--- src/rtl/spi_eeprom_slave.sv ---
// spi_eeprom_slave: SPI mode-0 responder modelling a 128-byte 25xx-style EEPROM.
// Ports: clk, rst (sync, active-high); sck, csn, mosi (async SPI inputs);
//        miso, miso_oe (SPI outputs); wip, wel (status bits).
module spi_eeprom_slave #(
    parameter int ADDR_W       = 7,
    parameter int WRITE_CYCLES = 64
) (
    input  logic clk,
    input  logic rst,
    input  logic sck,
    input  logic csn,
    input  logic mosi,
    output logic miso,
    output logic miso_oe,
    output logic wip,
    output logic wel
);
    localparam int BW = $clog2(WRITE_CYCLES + 1);

    localparam logic [7:0] OP_WREN  = 8'h06;
    localparam logic [7:0] OP_WRDI  = 8'h04;
    localparam logic [7:0] OP_RDSR  = 8'h05;
    localparam logic [7:0] OP_READ  = 8'h03;
    localparam logic [7:0] OP_WRITE = 8'h02;

    typedef enum logic [2:0] {
        IDLE, CMD, ADDR, RD, WR, STAT, WAIT_CS, IGNORE
    } state_t;

    logic [7:0] mem [2**ADDR_W];

    logic [2:0] sck_q;
    logic [2:0] csn_q;
    logic [1:0] mosi_q;

    state_t            state_q, state_d;
    logic [4:0]        bitcnt_q, bitcnt_d;
    logic [2:0]        bitpos_q, bitpos_d;
    logic [7:0]        shin_q, shin_d;
    logic [7:0]        out_q, out_d;
    logic [ADDR_W-1:0] addr_q, addr_d;
    logic [ADDR_W-1:0] paddr_q, paddr_d;
    logic [7:0]        pdata_q, pdata_d;
    logic              rd_q, rd_d;
    logic              wren_q, wren_d;
    logic              skip_q, skip_d;
    logic              reload_q, reload_d;
    logic              wel_q, wel_d;
    logic              wip_q, wip_d;
    logic [BW-1:0]     busy_q, busy_d;
    logic              mem_we;

    logic       sck_rise;
    logic       sck_fall;
    logic       csn_s;
    logic       csn_rise;
    logic [7:0] byte_in;
    logic       byte_end;
    logic [7:0] status;

    assign sck_rise = sck_q[1] & ~sck_q[2];
    assign sck_fall = ~sck_q[1] & sck_q[2];
    assign csn_s    = csn_q[1];
    assign csn_rise = csn_q[1] & ~csn_q[2];
    assign byte_in  = {shin_q[6:0], mosi_q[1]};
    assign byte_end = (bitpos_q == 3'd7);
    assign status   = {6'b0, wel_q, wip_q};

    assign miso    = ((state_q == STAT) || (state_q == RD)) ? out_q[7] : 1'b0;
    assign miso_oe = ~csn_s;
    assign wip     = wip_q;
    assign wel     = wel_q;

    always_comb begin
        state_d  = state_q;
        bitcnt_d = bitcnt_q;
        bitpos_d = bitpos_q;
        shin_d   = shin_q;
        out_d    = out_q;
        addr_d   = addr_q;
        paddr_d  = paddr_q;
        pdata_d  = pdata_q;
        rd_d     = rd_q;
        wren_d   = wren_q;
        skip_d   = skip_q;
        reload_d = reload_q;
        wel_d    = wel_q;
        wip_d    = wip_q;
        busy_d   = busy_q;
        mem_we   = 1'b0;

        if (wip_q) begin
            if (busy_q == BW'(1)) begin
                busy_d = '0;
                wip_d  = 1'b0;
                wel_d  = 1'b0;
            end else begin
                busy_d = busy_q - BW'(1);
            end
        end

        if (csn_rise) begin
            // Deselect wins over any sck edge seen in the same cycle.
            state_d  = IDLE;
            bitcnt_d = '0;
            bitpos_d = '0;
            skip_d   = 1'b0;
            reload_d = 1'b0;
            if (state_q == WAIT_CS && bitcnt_q == 5'd8 && !wip_q) begin
                wel_d = wren_q;
            end
            if (state_q == WR && bitcnt_q == 5'd24 && wel_q && !wip_q) begin
                mem_we = 1'b1;
                wip_d  = 1'b1;
                busy_d = BW'(WRITE_CYCLES);
            end
        end else if (csn_s) begin
            state_d  = IDLE;
            bitcnt_d = '0;
            bitpos_d = '0;
        end else if (state_q == IDLE) begin
            state_d  = CMD;
            bitcnt_d = '0;
            bitpos_d = '0;
            skip_d   = 1'b0;
            reload_d = 1'b0;
        end else if (sck_rise) begin
            shin_d   = byte_in;
            bitpos_d = bitpos_q + 3'd1;
            if (bitcnt_q != 5'd31) begin
                bitcnt_d = bitcnt_q + 5'd1;
            end
            if (byte_end) begin
                case (state_q)
                    CMD: begin
                        if (wip_q && byte_in != OP_RDSR) begin
                            state_d = IGNORE;
                        end else begin
                            unique case (1'b1)
                                (byte_in == OP_WREN): begin
                                    state_d = WAIT_CS;
                                    wren_d  = 1'b1;
                                end
                                (byte_in == OP_WRDI): begin
                                    state_d = WAIT_CS;
                                    wren_d  = 1'b0;
                                end
                                (byte_in == OP_RDSR): begin
                                    state_d = STAT;
                                    out_d   = status;
                                    skip_d  = 1'b1;
                                end
                                (byte_in == OP_READ): begin
                                    state_d = ADDR;
                                    rd_d    = 1'b1;
                                end
                                (byte_in == OP_WRITE): begin
                                    state_d = ADDR;
                                    rd_d    = 1'b0;
                                end
                                default: state_d = IGNORE;
                            endcase
                        end
                    end
                    ADDR: begin
                        if (rd_q) begin
                            state_d = RD;
                            out_d   = mem[byte_in[ADDR_W-1:0]];
                            addr_d  = byte_in[ADDR_W-1:0] + ADDR_W'(1);
                            skip_d  = 1'b1;
                        end else begin
                            state_d = WR;
                            paddr_d = byte_in[ADDR_W-1:0];
                        end
                    end
                    WR: begin
                        // Only the first data byte is kept.
                        if (bitcnt_q == 5'd23) begin
                            pdata_d = byte_in;
                        end
                    end
                    RD, STAT: reload_d = 1'b1;
                    default: ;
                endcase
            end
        end else if (sck_fall) begin
            // The fall right after a fresh load keeps the MSB on the wire.
            if (skip_q) begin
                skip_d = 1'b0;
            end else if (reload_q) begin
                reload_d = 1'b0;
                if (state_q == STAT) begin
                    out_d = status;
                end else begin
                    out_d  = mem[addr_q];
                    addr_d = addr_q + ADDR_W'(1);
                end
            end else begin
                out_d = {out_q[6:0], 1'b0};
            end
        end
    end

    always_ff @(posedge clk) begin
        if (rst) begin
            sck_q    <= '0;
            csn_q    <= '1;
            mosi_q   <= '0;
            state_q  <= IDLE;
            bitcnt_q <= '0;
            bitpos_q <= '0;
            shin_q   <= '0;
            out_q    <= '0;
            addr_q   <= '0;
            paddr_q  <= '0;
            pdata_q  <= '0;
            rd_q     <= 1'b0;
            wren_q   <= 1'b0;
            skip_q   <= 1'b0;
            reload_q <= 1'b0;
            wel_q    <= 1'b0;
            wip_q    <= 1'b0;
            busy_q   <= '0;
        end else begin
            sck_q    <= {sck_q[1:0], sck};
            csn_q    <= {csn_q[1:0], csn};
            mosi_q   <= {mosi_q[0], mosi};
            state_q  <= state_d;
            bitcnt_q <= bitcnt_d;
            bitpos_q <= bitpos_d;
            shin_q   <= shin_d;
            out_q    <= out_d;
            addr_q   <= addr_d;
            paddr_q  <= paddr_d;
            pdata_q  <= pdata_d;
            rd_q     <= rd_d;
            wren_q   <= wren_d;
            skip_q   <= skip_d;
            reload_q <= reload_d;
            wel_q    <= wel_d;
            wip_q    <= wip_d;
            busy_q   <= busy_d;
        end
    end

    always_ff @(posedge clk) begin
        if (mem_we) begin
            mem[paddr_q] <= pdata_q;
        end
    end

endmodule

--- config.mk ---
export PLATFORM = ihp-sg13g2
export DESIGN_NAME = spi_eeprom_slave
export DESIGN_NICKNAME = d
export VERILOG_FILES = /design/src/rtl/spi_eeprom_slave.sv
export SDC_FILE = /design/constraint.sdc
export NUM_CORES = 2
export LEC_CHECK = 0
export BUFFER_PORTS_ARGS = -buffer_cell sg13g2_buf_1
export CORE_UTILIZATION = 45
export CTS_BUF_LIST = sg13g2_buf_8 sg13g2_buf_16
export DETAILED_ROUTE_END_ITERATION = 8
export PLACE_DENSITY = 0.68
export SETUP_SLACK_MARGIN = 0.1
export SLEW_MARGIN = 20
export SYNTH_ARGS = -nofsm -noshare
export SYNTH_HDL_FRONTEND = slang
export SYNTH_SLANG_ARGS = --single-unit
--- constraint.sdc ---
create_clock -name clk -period 1.8 [get_ports clk]
set_clock_uncertainty 0.05 [all_clocks]
set_input_delay 0.36 -clock clk [delete_from_list [all_inputs] [get_ports clk]]
set_output_delay 0.36 -clock clk [all_outputs]
set_load 0.03 [all_outputs]
==> impl_results.md <==
- Largest net degree at the start of global routing: 17
- Cell count of the worst hold path: 2
- Post-route ant nets: 0
- Synth cell types: 41
- Worst-path clk slew: about 0.03 ns
- Routed length per instance: 44.6 µm
- Synth top area share: about half
- Worst Reg-to-Reg Cells: 8
- Top cells by area, synth: dfrbpq_1, mux4_1, mux2_1
- Io pins: 9
- Startpoint Class: register
- Total CTS buffers: ~190
- Tap Cells: 0
- Finished Core Util: a little under three fifths
- Pwr Density: 424 nW/µm²
- Netlist Area Pre-Place: 111000 µm²
- RSZ-0062 raised after global routing: yes
- Critical path type: register to register
- Core Area: 243000 µm²
- Layout cell share with drive strength beyond 1: around 17%
- All-Layer GR Usage: 12.1%
- TritonCTS clock tree: built
- Worst-path maximum fanout: 5
- Routability Congestion: 0.542
- # fillers: 11800
- Core Rows: 130
- Non-Filler Instances: 6048
- Routed WL: about 270 mm
- Reg2reg setup slack: -0.25 ns
- First-pass GRT wire length: between 300 and 400 mm
- First DRT Iteration DRCs: 2947
- Inst Count DP: 5749
- Sequential share of the synthesized area: about half
- Area Overhead vs Synth: 23.2%
- Fmax: 487 MHz
- Mean Syn Cell Area: between 20 and 30 µm²
- Clock sinks: 1100
- Status: finished with violations
- Maxcap violations: 0
- Clock Latency Late Sink: 0.43 ns
- Ys Warns: 1
- Drt first pass iters: 5
- DP Wirelength: 205 mm
- Hold Path Class: input port to register
- Vias: 40800
- Final Max Slew Viols: 0
- Final Setup Violations: 16
- Final Hold Vio Count: 0
- Leakage: 7790 nW
- CP Data Required Time: 2.06 ns
- Die Width: 531 µm
- Vias in the first global route: 42500
- Starting Density: 45.5%
- Max-fanout violation count: 1
- Clk root buf: buf_16
- Gr ovfl total: 0
- VDD IR max: 6.41 mV
- Synth area leader: dfrbpq_1
- Max-slew headroom: 74.3%
- Min cycle time layout: 2.05 ns
- Worst setup margin: -0.252 ns
- Most frequent cell after synthesis: mux2_1
- Die Y-Extent: between 500 and 600 µm
- Most used DFF post-synth: dfrbpq_1
- Nets: 6044
- PortBufs: 8
- Top cells by count, synth: mux2_1, dfrbpq_1, mux4_1, buf_1, buf_4
- CP endpoint kind: register
- Worst Tran Pin Value: 0.645 ns
- H-tree depth: 5
- Die area: 282000 µm²
- CP arrival: 2.31 ns
- Max Root-Sink Buffers: 4
- Failing checks: fanout limit, setup timing
- Diodes inserted: 0
- Yosys reg bits: 1100
- Antenna violations before repair: 2
- Via/cell ratio: 6.75
- Final Cycle Share: 114%
- Mapped Cells: 4219
- Drc violations: 0
[worst paths after layout]
path                                from        to
worst max-delay path            register  out_q[1]
worst min-delay path                 rst       wel
worst max register to register  register  out_q[1]
worst min register to register  sck_q[0]  sck_q[1]
[critical path: stages (launching register included)]
cell,delay [ns]
dfrbpq_1,0.22
buf_2,0.16
buf_8,0.12
buf_1,0.24
mux4_1,0.29
o21ai_1,0.21
mux4_1,0.33
a21oi_1,0.18
a21o_1,0.14
[per-layer routing]
metal / track usage [%] / up-vias / routed length, µm
Metal5: 0.0927 / - / 1140
Metal2: 28.1 / 19600 / 134000
Metal3: 20.5 / 1253 / 124000
Metal1: - / 19900 / -
Metal4: 0.435 / 80 / 10400
[flip-flops by register name (all words and copies together), names as in the netlist, 2 cells and up, named ones only]
| register | flops |
|---|---|
| csn_q | 3 |
| mem | 1024 |
| addr_q | 7 |
| bitcnt_q | 5 |
| paddr_q | 7 |
| bitpos_q | 3 |
| busy_q | 7 |
| mosi_q | 2 |
| sck_q | 3 |
| pdata_q | 8 |
| state_q | 3 |
| out_q | 8 |
| shin_q | 7 |
[power breakdown]
part,internal (mW),total (mW),switching (mW)
Sequential,33.1,33.1,0.00377
Combinational,0.393,0.835,0.441
Clock,15.9,23.8,7.90
Total,49.4,57.8,8.34
[per-stage QoR]
step | setup TNS [ns] | instance area (µm²) | power [mW] | hold slack (ns) | worst slack (ns)
floorplan | 0 | 119000 | 34.0 | 0.196 | 0.121
global placement | -3.19 | 124000 | 34.1 | 0.212 | -0.667
detailed placement | -3.56 | 124000 | 34.1 | 0.200 | -0.666
CTS | -1.00 | 135000 | 57.7 | 0.0644 | -0.201
global route | -3.49 | 136000 | 58.8 | 0.104 | -0.318
finish | -1.71 | 136000 | 57.8 | 0.190 | -0.252
[cells in the final DEF, fill, tap and decap left out, drive strengths merged]
cell	instances
nand2b	48
a21o	8
o21ai	81
tiehi	1100
mux2	1106
and4	2
a22oi	65
nand3b	7
nor4	17
xnor2	8
dfrbpq	1100
or3	4
dlygate4sd3	3
or2	14
and3	6
nor3	30
xor2	5
a221oi	27
nor2	160
mux4	560
nand2	168
nand4	23
or4	5
inv	32
and2	29
nor2b	50
a21oi	94
buf	1254
nand3	42
[layout make-up]
| cell class | instances | area [µm²] | share of cell area, % |
|---|---|---|---|
| clock buffer | 197 | 8940 | 6.56 |
| clock inverter | 1 | 10.9 | 0.00799 |
| inverter | 31 | 203 | 0.149 |
| multi-input combinational | 2559 | 50200 | 36.9 |
| sequential | 1100 | 53900 | 39.6 |
| tie | 1100 | 7980 | 5.86 |
| timing repair buffer | 1060 | 15000 | 11.0 |
[what timing repair did]
action | CTS | global route
endpoints found under the setup margin | 770 | 819
setup buffers | 62 | 36
gates resized for setup | 215 | 100
cloned | 0 | 0
pin swaps | 61 | 42
endpoints found under the hold margin | 3 | 0
hold buffers | 3 | 0
[cells by family after synthesis]
kind of cell	count (synthesis)	synth area share, %
mux	1666	37.5
flops	1100	48.8
simple gates	605	4.90
buf+inv	559	6.19
compound gates	275	2.52
xor+xnor	13	0.171
other cells	1	0.00657
Note: power is estimated with default switching activity, not from simulation.
